===== src/rtl/pipeline_hazard_ctrl_if.sv =====
// Pipeline-side bundle for pipeline_hazard_ctrl: hazard inputs from ID/EX/MEM and
// the stall/flush/freeze controls plus status and performance counters.
interface pipeline_hazard_ctrl_if;
  logic [4:0]  id_rs;
  logic [4:0]  id_rt;
  logic        id_uses_rt;
  logic        ex_mem_read;
  logic [4:0]  ex_rt;
  logic        mem_branch_taken;
  logic        mem_req;
  logic        dmem_ready;

  logic        pc_write;
  logic        if_id_write;
  logic        id_ex_bubble;
  logic        if_id_flush;
  logic        id_ex_flush;
  logic        ex_mem_flush;
  logic        pipe_freeze;
  logic [1:0]  state;
  logic        timeout_err;
  logic [31:0] perf_stall;
  logic [31:0] perf_flush;
  logic [31:0] perf_wait;

  modport master (
    output id_rs, id_rt, id_uses_rt, ex_mem_read, ex_rt,
           mem_branch_taken, mem_req, dmem_ready,
    input  pc_write, if_id_write, id_ex_bubble, if_id_flush, id_ex_flush,
           ex_mem_flush, pipe_freeze, state, timeout_err,
           perf_stall, perf_flush, perf_wait
  );

  modport slave (
    input  id_rs, id_rt, id_uses_rt, ex_mem_read, ex_rt,
           mem_branch_taken, mem_req, dmem_ready,
    output pc_write, if_id_write, id_ex_bubble, if_id_flush, id_ex_flush,
           ex_mem_flush, pipe_freeze, state, timeout_err,
           perf_stall, perf_flush, perf_wait
  );
endinterface


===== src/rtl/pipeline_hazard_ctrl.sv =====
// Hazard sequencer for the 5-stage MIPS pipeline: post-reset clear, load-use stall,
// MEM-resolved branch squash, data-memory wait freeze and watchdog. HAZARD_PERF_EN adds counters.
module pipeline_hazard_ctrl #(
  parameter int unsigned RESET_HOLD_CYCLES = 3,
  parameter int unsigned MEM_TIMEOUT       = 16
) (
  input  logic                  clk,
  input  logic                  rst_n,
  pipeline_hazard_ctrl_if.slave hz
);

  typedef enum logic [1:0] {
    HOLD     = 2'd0,
    RUN      = 2'd1,
    MEM_WAIT = 2'd2,
    ERROR    = 2'd3
  } state_e;

  localparam int unsigned HOLD_W = (RESET_HOLD_CYCLES > 1) ? $clog2(RESET_HOLD_CYCLES) : 1;
  localparam int unsigned WAIT_W = (MEM_TIMEOUT > 0) ? $clog2(MEM_TIMEOUT + 1) : 1;
  localparam logic [HOLD_W-1:0] HOLD_LAST  = HOLD_W'(RESET_HOLD_CYCLES - 1);
  localparam logic [WAIT_W-1:0] WAIT_LIMIT = WAIT_W'(MEM_TIMEOUT);

  state_e              state_q, state_d;
  logic [HOLD_W-1:0]   hold_cnt_q, hold_cnt_d;
  logic [WAIT_W-1:0]   wait_cnt_q, wait_cnt_d;
  logic                timeout_err_q, timeout_err_d;

  logic mem_wait;
  logic load_use;
  logic active;
  logic in_hold;
  logic in_err;
  logic do_wait;
  logic do_flush;
  logic do_stall;
  logic do_normal;

  assign mem_wait = hz.mem_req & ~hz.dmem_ready;
  assign load_use = hz.ex_mem_read & (hz.ex_rt != '0) &
                    ((hz.ex_rt == hz.id_rs) | (hz.id_uses_rt & (hz.ex_rt == hz.id_rt)));

  assign in_hold = (state_q == HOLD);
  assign in_err  = (state_q == ERROR);
  assign active  = (state_q == RUN) | (state_q == MEM_WAIT);

  // Priority chain: memory wait > branch squash > load-use > normal advance.
  assign do_wait   = active & mem_wait;
  assign do_flush  = active & ~mem_wait & hz.mem_branch_taken;
  assign do_stall  = active & ~mem_wait & ~hz.mem_branch_taken & load_use;
  assign do_normal = active & ~mem_wait & ~hz.mem_branch_taken & ~load_use;

  assign hz.pc_write     = do_flush | do_normal;
  assign hz.if_id_write  = do_normal;
  assign hz.id_ex_bubble = do_stall;
  assign hz.if_id_flush  = in_hold | do_flush;
  assign hz.id_ex_flush  = in_hold | do_flush;
  assign hz.ex_mem_flush = in_hold | do_flush;
  assign hz.pipe_freeze  = in_err | do_wait;
  assign hz.state        = state_q;
  assign hz.timeout_err  = timeout_err_q;

  always_comb begin
    state_d       = state_q;
    hold_cnt_d    = hold_cnt_q;
    wait_cnt_d    = wait_cnt_q;
    timeout_err_d = timeout_err_q;
    case (state_q)
      HOLD: begin
        if (hold_cnt_q == HOLD_LAST) begin
          state_d    = RUN;
          hold_cnt_d = '0;
        end else begin
          hold_cnt_d = hold_cnt_q + 1'b1;
        end
      end
      RUN, MEM_WAIT: begin
        if (mem_wait) begin
          wait_cnt_d = (wait_cnt_q == '1) ? wait_cnt_q : wait_cnt_q + 1'b1;
          state_d    = MEM_WAIT;
          if ((MEM_TIMEOUT != 0) && (wait_cnt_d == WAIT_LIMIT)) begin
            state_d       = ERROR;
            timeout_err_d = 1'b1;
          end
        end else begin
          wait_cnt_d = '0;
          state_d    = RUN;
        end
      end
      ERROR: begin
        state_d = ERROR;
      end
    endcase
  end

  always_ff @(posedge clk or negedge rst_n) begin
    if (!rst_n) begin
      state_q       <= HOLD;
      hold_cnt_q    <= '0;
      wait_cnt_q    <= '0;
      timeout_err_q <= 1'b0;
    end else begin
      state_q       <= state_d;
      hold_cnt_q    <= hold_cnt_d;
      wait_cnt_q    <= wait_cnt_d;
      timeout_err_q <= timeout_err_d;
    end
  end

`ifdef HAZARD_PERF_EN
  logic [31:0] perf_stall_q;
  logic [31:0] perf_flush_q;
  logic [31:0] perf_wait_q;

  // do_* are only true in RUN/MEM_WAIT, so HOLD and ERROR cycles are never counted.
  always_ff @(posedge clk or negedge rst_n) begin
    if (!rst_n) begin
      perf_stall_q <= '0;
      perf_flush_q <= '0;
      perf_wait_q  <= '0;
    end else begin
      if (do_stall && (perf_stall_q != '1)) perf_stall_q <= perf_stall_q + 32'd1;
      if (do_flush && (perf_flush_q != '1)) perf_flush_q <= perf_flush_q + 32'd1;
      if (do_wait  && (perf_wait_q  != '1)) perf_wait_q  <= perf_wait_q  + 32'd1;
    end
  end

  assign hz.perf_stall = perf_stall_q;
  assign hz.perf_flush = perf_flush_q;
  assign hz.perf_wait  = perf_wait_q;
`else
  assign hz.perf_stall = '0;
  assign hz.perf_flush = '0;
  assign hz.perf_wait  = '0;
`endif

endmodule

===== src/flat_wrapper.sv =====
// flat-port wrapper written by rule: the top's interface ports become plain ports
module pipeline_hazard_ctrl_flat 
#(
  parameter int unsigned RESET_HOLD_CYCLES = 3,
  parameter int unsigned MEM_TIMEOUT       = 16
)
  (clk, rst_n, hz_id_rs, hz_id_rt, hz_id_uses_rt, hz_ex_mem_read, hz_ex_rt, hz_mem_branch_taken, hz_mem_req, hz_dmem_ready, hz_pc_write, hz_if_id_write, hz_id_ex_bubble, hz_if_id_flush, hz_id_ex_flush, hz_ex_mem_flush, hz_pipe_freeze, hz_state, hz_timeout_err, hz_perf_stall, hz_perf_flush, hz_perf_wait);
  pipeline_hazard_ctrl_if hz_i ();
  input  logic clk;
  input  logic rst_n;
  input wire logic [$bits(hz_i.id_rs)-1:0] hz_id_rs;
  input wire logic [$bits(hz_i.id_rt)-1:0] hz_id_rt;
  input wire logic [$bits(hz_i.id_uses_rt)-1:0] hz_id_uses_rt;
  input wire logic [$bits(hz_i.ex_mem_read)-1:0] hz_ex_mem_read;
  input wire logic [$bits(hz_i.ex_rt)-1:0] hz_ex_rt;
  input wire logic [$bits(hz_i.mem_branch_taken)-1:0] hz_mem_branch_taken;
  input wire logic [$bits(hz_i.mem_req)-1:0] hz_mem_req;
  input wire logic [$bits(hz_i.dmem_ready)-1:0] hz_dmem_ready;
  output wire logic [$bits(hz_i.pc_write)-1:0] hz_pc_write;
  output wire logic [$bits(hz_i.if_id_write)-1:0] hz_if_id_write;
  output wire logic [$bits(hz_i.id_ex_bubble)-1:0] hz_id_ex_bubble;
  output wire logic [$bits(hz_i.if_id_flush)-1:0] hz_if_id_flush;
  output wire logic [$bits(hz_i.id_ex_flush)-1:0] hz_id_ex_flush;
  output wire logic [$bits(hz_i.ex_mem_flush)-1:0] hz_ex_mem_flush;
  output wire logic [$bits(hz_i.pipe_freeze)-1:0] hz_pipe_freeze;
  output wire logic [$bits(hz_i.state)-1:0] hz_state;
  output wire logic [$bits(hz_i.timeout_err)-1:0] hz_timeout_err;
  output wire logic [$bits(hz_i.perf_stall)-1:0] hz_perf_stall;
  output wire logic [$bits(hz_i.perf_flush)-1:0] hz_perf_flush;
  output wire logic [$bits(hz_i.perf_wait)-1:0] hz_perf_wait;
  assign hz_i.id_rs = hz_id_rs;
  assign hz_i.id_rt = hz_id_rt;
  assign hz_i.id_uses_rt = hz_id_uses_rt;
  assign hz_i.ex_mem_read = hz_ex_mem_read;
  assign hz_i.ex_rt = hz_ex_rt;
  assign hz_i.mem_branch_taken = hz_mem_branch_taken;
  assign hz_i.mem_req = hz_mem_req;
  assign hz_i.dmem_ready = hz_dmem_ready;
  assign hz_pc_write = hz_i.pc_write;
  assign hz_if_id_write = hz_i.if_id_write;
  assign hz_id_ex_bubble = hz_i.id_ex_bubble;
  assign hz_if_id_flush = hz_i.if_id_flush;
  assign hz_id_ex_flush = hz_i.id_ex_flush;
  assign hz_ex_mem_flush = hz_i.ex_mem_flush;
  assign hz_pipe_freeze = hz_i.pipe_freeze;
  assign hz_state = hz_i.state;
  assign hz_timeout_err = hz_i.timeout_err;
  assign hz_perf_stall = hz_i.perf_stall;
  assign hz_perf_flush = hz_i.perf_flush;
  assign hz_perf_wait = hz_i.perf_wait;
  pipeline_hazard_ctrl #(.RESET_HOLD_CYCLES(RESET_HOLD_CYCLES), .MEM_TIMEOUT(MEM_TIMEOUT)) u_core (.clk(clk), .rst_n(rst_n), .hz(hz_i));
endmodule

===== config.mk =====
export PLATFORM = ihp-sg13g2
export DESIGN_NAME = pipeline_hazard_ctrl_flat
export DESIGN_NICKNAME = d
export VERILOG_FILES = /design/src/rtl/pipeline_hazard_ctrl_if.sv /design/src/rtl/pipeline_hazard_ctrl.sv /design/src/flat_wrapper.sv
export SDC_FILE = /design/constraint.sdc
export NUM_CORES = 1
export LEC_CHECK = 0
export ABC_AREA = 1
export ABC_CLOCK_PERIOD_IN_PS = 920
export BUFFER_PORTS_ARGS = -buffer_cell sg13g2_buf_2
export CORE_UTILIZATION = 38
export DETAILED_ROUTE_END_ITERATION = 8
export PLACE_DENSITY = 0.92
export SYNTH_ARGS = -nofsm -noshare
export SYNTH_HDL_FRONTEND = slang
export SYNTH_SLANG_ARGS = --single-unit
export TNS_END_PERCENT = 5

===== constraint.sdc =====
create_clock -name clk -period 0.92 [get_ports clk]
set_input_delay 0.092 -clock clk [delete_from_list [all_inputs] [get_ports clk]]
set_output_delay 0.092 -clock clk [all_outputs]
set_load 0.03 [all_outputs]

# Yosys cells after proc, flatten, opt, wreduce, memory -nomap -nowiden
# Index checks and enable logic that the tools add are counted.
# Widths: inputs -> output; s select.
# classes
muxes	7
n_eq_ne	9
reduce_logical	4
n_addsub	2
bitwise	19
# ops
cell	count
$and 1x1->1	10
$eq 5x5->1	2
$eq 5x5->1 const B	2
$mux 5	2
$eq 2x2->1 const B	3
$mux 2	3
$pmux 2 s3	1
$add 5x1->5 const B	1
$or 1x1->1	5
$reduce_bool 5->1	1
$not 1->1	4
$reduce_and 3->1	1
$add 2x1->2 const B	1
$eq 2x1->1 const B	1
$logic_not 2->1	1
$ne 2x2->1 const B	1
$reduce_or 2->1	1
$mux 1	1
# word_totals
reg_bits	10
word_cells	45
in_bits	22
out_inout_bits	106

# Longest topological paths before layout
# Gate-level depths: netlist (run 1).
# depth
word_depth	7
depth_mapped	9
depth_no_buf	9

# Worst setup path after synthesis (run 1)
# Ideal clock, no wire load.
# synth_timing
path_kind	reg-to-output
from	reg u_core.state_q[0] (netlist: u_core.hz.state[0])
to	out hz_id_ex_flush
slack_ns	-0.126
required_ns	0.828
path_buffers	1
path_stages_with_launch	8
t_arrival_ns	0.954
cell_sequence	dfrbpq_1 nor2_2 inv_4 nand2_2 nor2_1 nand2_1 nand2_1 buf_1
# synth_via
elab_chain_cells	5
word_cells_on_any_way	7
cone_classes	eq/ne (2); bitwise (4); reduce/logical (1)
# synth_lines
item	line	source
start, declared	pipeline_hazard_ctrl.sv:24	state_e state_q, state_d;
start signal, assigned	pipeline_hazard_ctrl.sv:103	state_q <= state_d;
$eq 2x1->1 or $eq 2x2->1 (tied branches)	pipeline_hazard_ctrl.sv:45	assign active = (state_q == RUN) | (state_q == MEM_WAIT);
$or 1x1->1	pipeline_hazard_ctrl.sv:45	
$and 1x1->1 (2 in a row)	pipeline_hazard_ctrl.sv:49	assign do_flush = active & ~mem_wait & hz.mem_branch_taken;
$or 1x1->1 *	-	
end, declared	flat_wrapper.sv:23	output wire logic [$bits(hz_i.id_ex_flush)-1:0] hz_id_ex_flush;
# Every way passes the cells marked *; elsewhere a longest branch is shown, timed or not.

# Final worst setup path (run 1)
# layout_timing
from	reg u_core.state_q[1] (netlist: u_core.hz.state[1])
to	out hz_id_ex_bubble
# layout_via
elab_chain_cells	5
word_cells_on_any_way	6
cone_classes	eq/ne (2); bitwise (4)
# layout_lines
item	line	source
$eq 2x1->1 or $eq 2x2->1 (tied branches)	pipeline_hazard_ctrl.sv:45	
$or 1x1->1 *	pipeline_hazard_ctrl.sv:45	
$and 1x1->1 * (3 in a row)	pipeline_hazard_ctrl.sv:50	assign do_stall = active & ~mem_wait & ~hz.mem_branch_taken & load_use;
end, declared	flat_wrapper.sv:21	output wire logic [$bits(hz_i.id_ex_bubble)-1:0] hz_id_ex_bubble;
# Marks and branches as above.

==> results of run 1 <==
## flip-flops by register name, indices dropped and copies added, names as in the netlist
register	cells
u_core.wait_cnt_q	5
u_core.hold_cnt_q	2
u_core.hz.state	2
u_core.hz.timeout_err	1
## worst max-delay path by stage
stage                            endpoint  slack [ps]  depth (start not counted)
after global routing       hz_if_id_write        -180                          7
after CTS                 hz_id_ex_bubble         -80                          6
after floorplan            hz_id_ex_flush         -50                          7
after global placement    hz_id_ex_bubble          50                          6
after detailed placement      hz_pc_write          40                          7
final                     hz_id_ex_bubble        -110                          6
## timing repair
item,4_1_cts,5_1_grt
endpoints found under the setup margin,7,11
gates cloned,0,0
setup buffers,4,0
pin swaps,4,2
resized for setup,16,3
## where the power goes
| part | internal, mW | total (mW) | switching, mW |
|---|---|---|---|
| combinational | 0.0455 | 0.331 | 0.286 |
| clock | 0.119 | 0.209 | 0.0893 |
| sequential | 0.558 | 0.559 | 0.000800 |
| total | 0.723 | 1.10 | 0.376 |
## layout by cell type, fill, tap and decap left out
cell / instances
dfrbpq_1: 8
nor2b_2: 1
nand2_2: 8
a21oi_1: 3
buf_2: 24
nor4_1: 1
inv_4: 2
inv_2: 1
nor2_2: 3
dfrbpq_2: 2
xor2_1: 6
and2_1: 1
nor2_1: 9
xnor2_1: 3
buf_4: 6
nand2b_1: 1
buf_8: 4
o21ai_1: 8
inv_1: 9
nand2_1: 12
nor2b_1: 3
nand3_1: 3
tielo: 96
nor3_2: 2
buf_1: 6
a21o_1: 2
## stage by stage
stage | setup WS (ps) | hold WS, ps | total power, mW | instance area (µm²) | util
global placement | 46.5 | 271 | 0.867 | 2190 | 0.456
detailed placement | 43.1 | 272 | 0.869 | 2190 | 0.456
CTS | -78.9 | 98.7 | 1.08 | 2360 | 0.491
global route | -183 | 93.9 | 1.15 | 2370 | 0.493
finish | -112 | 104 | 1.10 | 2370 | 0.493
floorplan | -48.3 | 189 | 0.905 | 2610 | -
## critical path: stages (launching register included)
cell and delay (ps):
dfrbpq_2 200, nor2_2 60, inv_4 30, nand2_2 100, nor3_2 130, nor2b_2 150, buf_8 90
## cells in the mapped netlist
cell,count,area share
nor2_1,10,0.038
dfrbpq_1,10,0.26
nand2b_1,1,0.0048
tielo,1,0.0038
xnor2_1,3,0.023
nor4_1,1,0.0057
a21oi_1,3,0.014
xor2_1,6,0.046
inv_2,1,0.0038
and2_1,1,0.0048
nand2_1,18,0.069
nand2_2,2,0.011
o21ai_1,8,0.038
buf_1,98,0.37
nor3_2,1,0.0086
nor2b_1,4,0.019
inv_1,9,0.026
nor3_1,1,0.0048
nand3_1,3,0.014
a21o_1,2,0.013
nor2_2,2,0.011
inv_4,2,0.011
## area by class of cell
| class | instances | area, µm² |
|---|---|---|
| Fill cell | 295 | 2430 |
| Tie cell | 96 | 697 |
| Multi-Input combinational cell | 66 | 657 |
| Sequential cell | 10 | 494 |
| Timing Repair Buffer | 37 | 399 |
| Inverter | 12 | 78.0 |
| Clock buffer | 3 | 43.5 |
## cells by family (layout without fill, tap and decap cells)
| family | after synthesis | in the layout | synth area share |
|---|---|---|---|
| buf+inv | 110 | 52 | 0.414 |
| simple gates | 44 | 44 | 0.191 |
| compound gates | 13 | 13 | 0.0657 |
| flops | 10 | 10 | 0.257 |
| xor+xnor | 9 | 9 | 0.0685 |
| other cells | 1 | 96 | 0.00381 |
## routing by layer
metal,global-route usage,wire length (µm),vias to the layer above
Metal1,-,-,460
Metal4,0.00263,157,0
Metal2,0.184,3260,339
Metal3,0.0755,1710,25
Metal5,0,0,-
==> parameters.txt, run 1 <==
Parameter                              Value

Status
  Run status    finished with violations
  Violated checks    negative setup slack

Route
  Drt via density    3.68
  Detailed-router iteration count before antenna repair    4
  DRT antenna net count    0
  DRC violations left    0
  Total Wirelength    5120 µm
  Iter 0 DRT Violations    74
  Routed len/inst    22.9 µm
  Routed via count    824

STA
  Max-fanout violation count    0
  Worst Clk Skew    4.17 ps
  Setup TNS Final    -556 ps
  Shortest clock period the worst path allows after layout    1030 ps
  Final-report setup violation count    7
  Worst-case headroom to the max-slew limit    0.904
  Transition time of the tightest slew-check pin    240 ps
  Count of pins over their slew limit    0
  Peak clock frequency supported by timing    969 MHz
  Setup slack of the critical path after layout    -112 ps
  Fin. Hold Viols    0
  Final clock period utilization by the worst path    1.12
  Unrepaired setup endpoints after global routing    yes

Global routing
  Vias in the first global route    870
  Largest net degree at the start of global routing    9
  Remaining global-route overflow    0
  Initial antenna violation count    0
  GR Util All Layers    0.0620
  Wire length of the first global-routing pass    7050 µm

Setup path
  Worst reg2reg setup slack    60 ps
  R2r startpoint    u_core.hz.state[1]
  Critical Path RT    830 ps
  Reg2Reg Capture Point    u_core.wait_cnt_q[3]
  Worst r2r path cells    8
  Maximum fanout count along the critical path    4
  Type of the setup path with the least slack    flop to output pin
  CP endpoint kind    output pin
  Critical Path Start    u_core.hz.state[1]
  Crit start category    flop
  Data arrival time of the critical path    940 ps

Synth
  Synth warnings    1
  Average cell area after synthesis    10.2 µm²
  Sequential-to-total area share from yosys stat    0.257
  Distinct cells, synth    22
  Number of synthesized register bits    10
  Post-synthesis instance total    187
  Synth Cell Area    1910 µm²

Floorplanning
  Num rows    18
  Placeable core region    4800 µm²
  Area of the die    11200 µm²
  Effective utilization at floorplan    0.397
  Num tapcells    0
  Horizontal extent of the die    106 µm
  Die height    106 µm
  Ports placed on the boundary    128

Clock tree
  Hold Buf Count CTS    0
  Clock transition time at the flip-flop clock pins of the worst setup and hold paths    40 ps
  Clk root buf    buf_4
  Maximum buffer depth of the clock tree    2
  TritonCTS clock tree    done
  Clock latency at the later pin of the worst-skew pair    170 ps
  Cts bufs inserted    3
  Count of H-tree levels built during CTS    1
  Clk sinks    10

Layout
  Final instance count without filler cells    224
  Net total in the final layout    248
  Antenna diode count    0
  Proportion of layout cells with a drive suffix above 1    0.237
  P&R area growth vs syn    24.2%

Place
  Number of input and output port buffers inserted    31
  Estimated wirelength of the detail-placed design    4390 µm
  Final RePlAce weighted congestion    0.573
  Placed Cells    217

Flow run
  Maxcap violations    0

Pwr
  Lkg Pwr    163 nW
  Worst ir drop on vdd    3.75 mV
  Pwr Density    464 nW/µm²

Hold path
  Hold Path Class    input port to async pin
Power figures use the tool's default switching activity.
==> inputs of run 2 (changes only) <==
--- a/config.mk
+++ b/config.mk
@@ -6,11 +6,14 @@
 export NUM_CORES = 1
 export LEC_CHECK = 0
 export ABC_AREA = 1
-export ABC_CLOCK_PERIOD_IN_PS = 920
+export ABC_CLOCK_PERIOD_IN_PS = 1200
 export BUFFER_PORTS_ARGS = -buffer_cell sg13g2_buf_2
-export CORE_UTILIZATION = 38
+export CAP_MARGIN = 10
+export CELL_PAD_IN_SITES_DETAIL_PLACEMENT = 0
+export CELL_PAD_IN_SITES_GLOBAL_PLACEMENT = 1
+export CORE_UTILIZATION = 25
 export DETAILED_ROUTE_END_ITERATION = 8
-export PLACE_DENSITY = 0.92
+export PLACE_DENSITY = 0.95
 export SYNTH_ARGS = -nofsm -noshare
 export SYNTH_HDL_FRONTEND = slang
 export SYNTH_SLANG_ARGS = --single-unit
==> constraint.sdc (replaced) <==
create_clock -name clk -period 1.2 [get_ports clk]
set_input_delay 0.12 -clock clk [delete_from_list [all_inputs] [get_ports clk]]
set_output_delay 0.12 -clock clk [all_outputs]
set_load 0.03 [all_outputs]
==> run 2 against run 1 <==
Against the previous run:
- the run now ends clean
- critical path type unchanged
- register-to-register slack improved by 270 ps
- utilization fell by 19 points
- flip-flop and latch count did not move
- global-route usage fell by 2.6 points
- clock power fell by 22%
- count of clock-buffer cells in the layout did not move
- wire length fell by 10%
- non-clock buffer count fell by 5
- sequential power fell by 23%
- worst setup slack improved by 230 ps
- sequential share of layout area rose by 1.2 points
- die area rose by 34%
==> parameters.txt, run 2 (synthesized netlist as in run 1, its figures left out) <==
Parameter                              Value

Place
  Dpl ws    287 ps
  Final RePlAce weighted congestion    0.581
  Instance area after placement    2170 µm²
  Number of input and output port buffers inserted    31
  Estimated wirelength of the detail-placed design    4270 µm

Floorplanning
  Ports placed on the boundary    128
  Num tapcells    0
  Area of the die    15000 µm²
  Effective utilization at floorplan    0.264
  Horizontal extent of the die    122 µm
  Num rows    22
  Die height    122 µm
  Placeable core region    7220 µm²

Setup path
  Type of the setup path with the least slack    flop to output pin
  Chain of cells forming the critical path    nor2_2, inv_4, nand2_2, nor3_1, nand2_1, nand2_1, buf_2
  Critical Path Start    u_core.hz.state[0]
  Maximum fanout count along the critical path    5
  Data arrival time of the critical path    960 ps
  Worst path buffer plus inverter count    2
  Slowest cell on the critical path    dfrbpq_1
  Reg2Reg Capture Point    u_core.wait_cnt_q[3]
  Worst r2r path cells    8
  Stages on the worst setup path    7
  Most frequent cell on the critical path    nand2_1
  Maximum cell stage delay along the critical path    210 ps
  R2r startpoint    u_core.hz.state[0]
  Crit path capture    hz_pc_write
  Worst reg2reg setup slack    330 ps
  Critical Path RT    1080 ps
  CP endpoint kind    output pin
  Crit start category    flop
  Top Family by Delay on Critical Path    simple AND/OR/NAND/NOR gates

Flow run
  Maxcap violations    0

STA
  Worst Clk Skew    3.04 ps
  Final clock period utilization by the worst path    0.900
  Final-report setup violation count    0
  Transition time of the tightest slew-check pin    225 ps
  Min Hold Slack    128 ps
  Worst-case headroom to the max-slew limit    0.910
  Count of pins over their slew limit    0
  Unrepaired setup endpoints after global routing    no
  Peak clock frequency supported by timing    926 MHz
  Setup slack of the critical path after layout    120 ps
  Setup TNS Final    0 ps
  Max-fanout violation count    0
  Shortest clock period the worst path allows after layout    1080 ps
  Fin. Hold Viols    0

Layout
  Most frequent cells in the layout    96 x tielo, 31 x buf_2, 18 x nand2_1, 10 x dfrbpq_1
  Proportion of layout cells with a drive suffix above 1    0.196
  Largest register by flop count    u_core.wait_cnt_q
  P&R area growth vs syn    16.5%
  Largest register FFs    5
  Antenna diode count    0
  Net total in the final layout    243
  Most common library cell in the layout ignoring fill and taps    tielo
  Post-route design area    2220 µm²

Global routing
  Largest net degree at the start of global routing    9
  Initial antenna violation count    0
  Vias in the first global route    850
  GR Util All Layers    0.0359
  Remaining global-route overflow    0
  Wire length of the first global-routing pass    5900 µm

Clock tree
  Clk root buf    buf_4
  Clock transition time at the flip-flop clock pins of the worst setup and hold paths    40 ps
  Post-CTS Setup Repair Bufs    0
  Count of H-tree levels built during CTS    1
  TritonCTS clock tree    done
  Cts bufs inserted    3
  Maximum buffer depth of the clock tree    2
  Clock latency at the later pin of the worst-skew pair    170 ps
  Clk sinks    10

Pwr
  Power after layout    0.839 mW
  Lkg Pwr    315 nW
  Pwr Density    378 nW/µm²
  Worst ir drop on vdd    1.52 mV

Route
  Total Wirelength    4610 µm
  DRC violations left    0
  Metal2 layer wirelength in the final routing    2550 µm
  Top routing layer used    Metal4
  DRT antenna net count    0
  Routed len/inst    21.1 µm
  Routed via count    790
  WL Metal3    2050 µm
  Iter 0 DRT Violations    34
  Detailed-routed wire length on Metal4    12 µm
  Detailed-router iteration count before antenna repair    4
  Drt via density    3.61

Hold path
  Hold Path Class    input port to async pin

Status
  Run status    complete, no violations
==> run 2: changes by cell type in the layout (fill, tap and decap cells not counted), moves of 2 or more <==
cell,change
dfrbpq_2,-2
dfrbpq_1,+2
nand2_2,-6
buf_2,+7
buf_4,-3
buf_1,-5
buf_8,-4
nand2_1,+6
==> run 2: worst min-delay path by stage <==
stage	startpoint	to	slack [ps]	cells after the start
2_1_floorplan	rst_n	u_core.hold_cnt_q[0]	220	0
3_3_place_gp	u_core.hz.timeout_err	u_core.hz.timeout_err	270	1
3_5_place_dp	u_core.hz.timeout_err	u_core.hz.timeout_err	280	1
4_1_cts	rst_n	u_core.hold_cnt_q[0]	130	1
5_1_grt	rst_n	u_core.hold_cnt_q[0]	120	1
6_report	rst_n	u_core.hold_cnt_q[0]	130	1
==> run 2: repair_timing <==
action | in CTS | in global routing
hold buffers | 0 | 0
endpoints found under the hold margin | 0 | 0
gates resized for setup | 0 | 1
endpoints found under the setup margin | 0 | 3
==> run 2: metrics by stage <==
stage	cells	util
final	219	0.307
after global routing	219	0.307
after CTS	219	0.307
after detailed placement	216	0.301
after global placement	216	0.301
after floorplan	282	-
==> run 2: metal layers <==
metal	GRT usage	vias to the layer above
Metal5	0	-
Metal4	0	0
Metal3	0.0625	6
Metal2	0.0835	333
Metal1	-	451
==> run 2: area by class of cell <==
| class | instances | area (µm²) |
|---|---|---|
| fill | 511 | 5000 |
| tie | 96 | 697 |
| multi-input combinational | 66 | 624 |
| sequential | 10 | 490 |
| timing repair buffer | 32 | 288 |
| inverter | 12 | 78.0 |
| clock buffer | 3 | 43.5 |
==> run 2: report_power, final <==
group,total [mW],switching [mW],internal (mW)
Clock,0.162,0.0700,0.0916
Combinational,0.250,0.215,0.0348
Sequential,0.428,0.000545,0.427
Total,0.839,0.285,0.554
==> inputs of run 3 (changes only) <==
--- a/config.mk
+++ b/config.mk
@@ -11,8 +11,10 @@
 export CAP_MARGIN = 10
 export CELL_PAD_IN_SITES_DETAIL_PLACEMENT = 0
 export CELL_PAD_IN_SITES_GLOBAL_PLACEMENT = 1
-export CORE_UTILIZATION = 25
+export CORE_UTILIZATION = 26
+export CTS_BUF_LIST = sg13g2_buf_2
 export DETAILED_ROUTE_END_ITERATION = 8
+export MAX_ROUTING_LAYER = Metal4
 export PLACE_DENSITY = 0.95
 export SYNTH_ARGS = -nofsm -noshare
 export SYNTH_HDL_FRONTEND = slang
==> run 3 against run 2 <==
Against the previous run:
- utilization rose by 0.51 points
- hold slack better by 34 ps
- sequential share of layout area grew 0.13 points
- die area is 2.8% lower
- flip-flop and latch count unchanged
- critical endpoint is now hz_if_id_flush
- final cell count unchanged
- via count down 3.5%
- final area is 0.57% lower
- global-route usage is 1.7 points higher
- non-clock buffer count did not move
- critical path depth did not move
- clock power is 28% lower
==> parameters.txt, run 3 (synthesized netlist as in run 1, its figures left out) <==
Parameter                              Value

Setup path
  Type of the setup path with the least slack    flop to output pin
  Chain of cells forming the critical path    nor2_2, inv_4, nand2_2, nor2_1, nand2_1, nand2_1, buf_2
  Maximum cell stage delay along the critical path    220 ps
  Maximum fanout count along the critical path    5
  Most frequent cell on the critical path    nand2_1
  Top Family by Delay on Critical Path    simple AND/OR/NAND/NOR gates
  Worst path buffer plus inverter count    2
  Slowest cell on the critical path    dfrbpq_1
  Crit start category    flop
  Critical Path RT    1080 ps
  CP endpoint kind    output pin
  Data arrival time of the critical path    980 ps

Place
  Estimated wirelength of the detail-placed design    4220 µm
  Number of input and output port buffers inserted    31
  Instance area after placement    2170 µm²
  Placed Cells    216
  Final RePlAce weighted congestion    0.707
  Dpl ws    275 ps

Floorplanning
  Num rows    22
  Area of the die    14600 µm²
  Horizontal extent of the die    121 µm
  Effective utilization at floorplan    0.270
  Die height    121 µm
  Num tapcells    0
  Placeable core region    7070 µm²
  Ports placed on the boundary    128

STA
  Count of pins over their slew limit    0
  Worst Clk Skew    1.19 ps
  Setup TNS Final    0 ps
  Peak clock frequency supported by timing    906 MHz
  Worst-case headroom to the max-slew limit    0.930
  Shortest clock period the worst path allows after layout    1100 ps
  Transition time of the tightest slew-check pin    176 ps
  Setup slack of the critical path after layout    96.3 ps
  Unrepaired setup endpoints after global routing    yes
  Final clock period utilization by the worst path    0.920
  Fin. Hold Viols    0
  Final-report setup violation count    0
  Max-fanout violation count    0
  Min Hold Slack    162 ps

Clock tree
  Maximum buffer depth of the clock tree    2
  TritonCTS clock tree    done
  Hold Buf Count CTS    0
  Clk sinks    10
  Count of H-tree levels built during CTS    1
  Clock latency at the later pin of the worst-skew pair    160 ps
  Clk root buf    buf_2
  Cts bufs inserted    3
  Clock transition time at the flip-flop clock pins of the worst setup and hold paths    60 ps

Pwr
  Sw frac    0.356
  Pwr Density    359 nW/µm²
  Internal Power    0.510 mW
  Power after layout    0.792 mW
  Portion of total power attributed to combinational logic    0.315
  Lkg Pwr    304 nW
  Total net switching power    0.282 mW
  Clock group share of total power    0.147
  Worst ir drop on vdd    2.34 mV
  Power share of the sequential group    0.538

Flow run
  Maxcap violations    0

Global routing
  GR Util All Layers    0.0527
  Largest net degree at the start of global routing    7
  Wire length of the first global-routing pass    6160 µm
  Metal3 track demand over resource in global routing    0.0621
  Most used routing layer    Metal2
  Initial antenna violation count    0
  GRT Metal4 Usage    0
  Vias in the first global route    855
  Remaining global-route overflow    0
  Metal2 layer usage reported by global route    0.0929

Route
  Detailed-routed wire length on Metal4    42 µm
  WL Metal3    1890 µm
  Iter 0 DRT Violations    26
  Metal2 layer wirelength in the final routing    2620 µm
  Routed len/inst    20.8 µm
  Total Wirelength    4550 µm
  Routed via count    762
  DRC violations left    0
  DRT antenna net count    0
  Detailed-router iteration count before antenna repair    4
  Drt via density    3.48

Layout
  Proportion of layout cells with a drive suffix above 1    0.196
  P&R area growth vs syn    15.8%
  Filler Cell Count    509
  Most frequent cells in the layout    96 x tielo, 34 x buf_2, 18 x nand2_1, 10 x nor2_1, 10 x dfrbpq_1
  Final instance count without filler cells    219
  Antenna diode count    0
  Largest register by flop count    u_core.wait_cnt_q
  Fraction of the core area covered by cells at the end of the flow    0.313
  Most common library cell in the layout ignoring fill and taps    tielo
  Net total in the final layout    243
  Largest register FFs    5
  Post-route design area    2210 µm²

Hold path
  Hold Path Class    input port to async pin

Status
  Run status    complete, no violations
[run 3: changes by cell type in the layout (fill, tap and decap cells not counted)]
cell | previous run | this run
nor3_1 | 1 | 0
nor2_2 | 3 | 2
buf_2 | 31 | 34
nor3_2 | 1 | 2
nor2_1 | 9 | 10
buf_4 | 3 | 0
[run 3: path summary, 6_finish.rpt]
path,slack [ps],cells after the start,startpoint,end
worst max-delay path,100,7,u_core.hz.state[1],hz_if_id_flush
worst min-delay path,160,1,rst_n,u_core.hz.state[0]
worst max register to register,310,8,u_core.hz.state[1],u_core.wait_cnt_q[3]
worst min register to register,290,1,u_core.hz.timeout_err,u_core.hz.timeout_err
max in group asynchronous,790,2,rst_n,u_core.wait_cnt_q[3]
min in group clk,230,4,hz_dmem_ready,u_core.hz.state[1]
[run 3: cell type report]
type / count / area, µm² / area share
Multi-Input combinational cell: 66 / 628 / 0.284
Clock buffer: 3 / 27.2 / 0.0123
Timing Repair Buffer: 32 / 288 / 0.131
Inverter: 12 / 78.0 / 0.0353
Sequential cell: 10 / 490 / 0.222
Tie cell: 96 / 697 / 0.316
[run 3: what timing repair did]
action / 4_1_cts / 5_1_grt
setup endpoints to repair: 0 / 5
setup buffers: 0 / 0
hold endpoints to repair: 0 / 0
gates resized for setup: 0 / 1
[run 3: power groups by stage]
stage               clock [mW]  sequential [mW]  combinational [mW]
detailed placement           0            0.432               0.233
CTS                      0.118            0.425               0.234
finish                   0.117            0.426               0.250
floorplan                    0            0.432               0.261
global route             0.136            0.424               0.267
global placement             0            0.432               0.233
[run 3: routing by layer]
metal,vias to the layer above,share of wire
Metal1,451,-
Metal2,309,0.58
Metal3,2,0.41
Metal4,0,0.0092
Metal5,-,0
[run 3: worst reg2reg max path: stages, from the launching register on]
cell      delay [ps]
dfrbpq_1         220
nor2_2            80
inv_4             40
nand2_2           80
inv_4             50
nand2_2           90
nor2_2           100
o21ai_1           60
o21ai_1           40
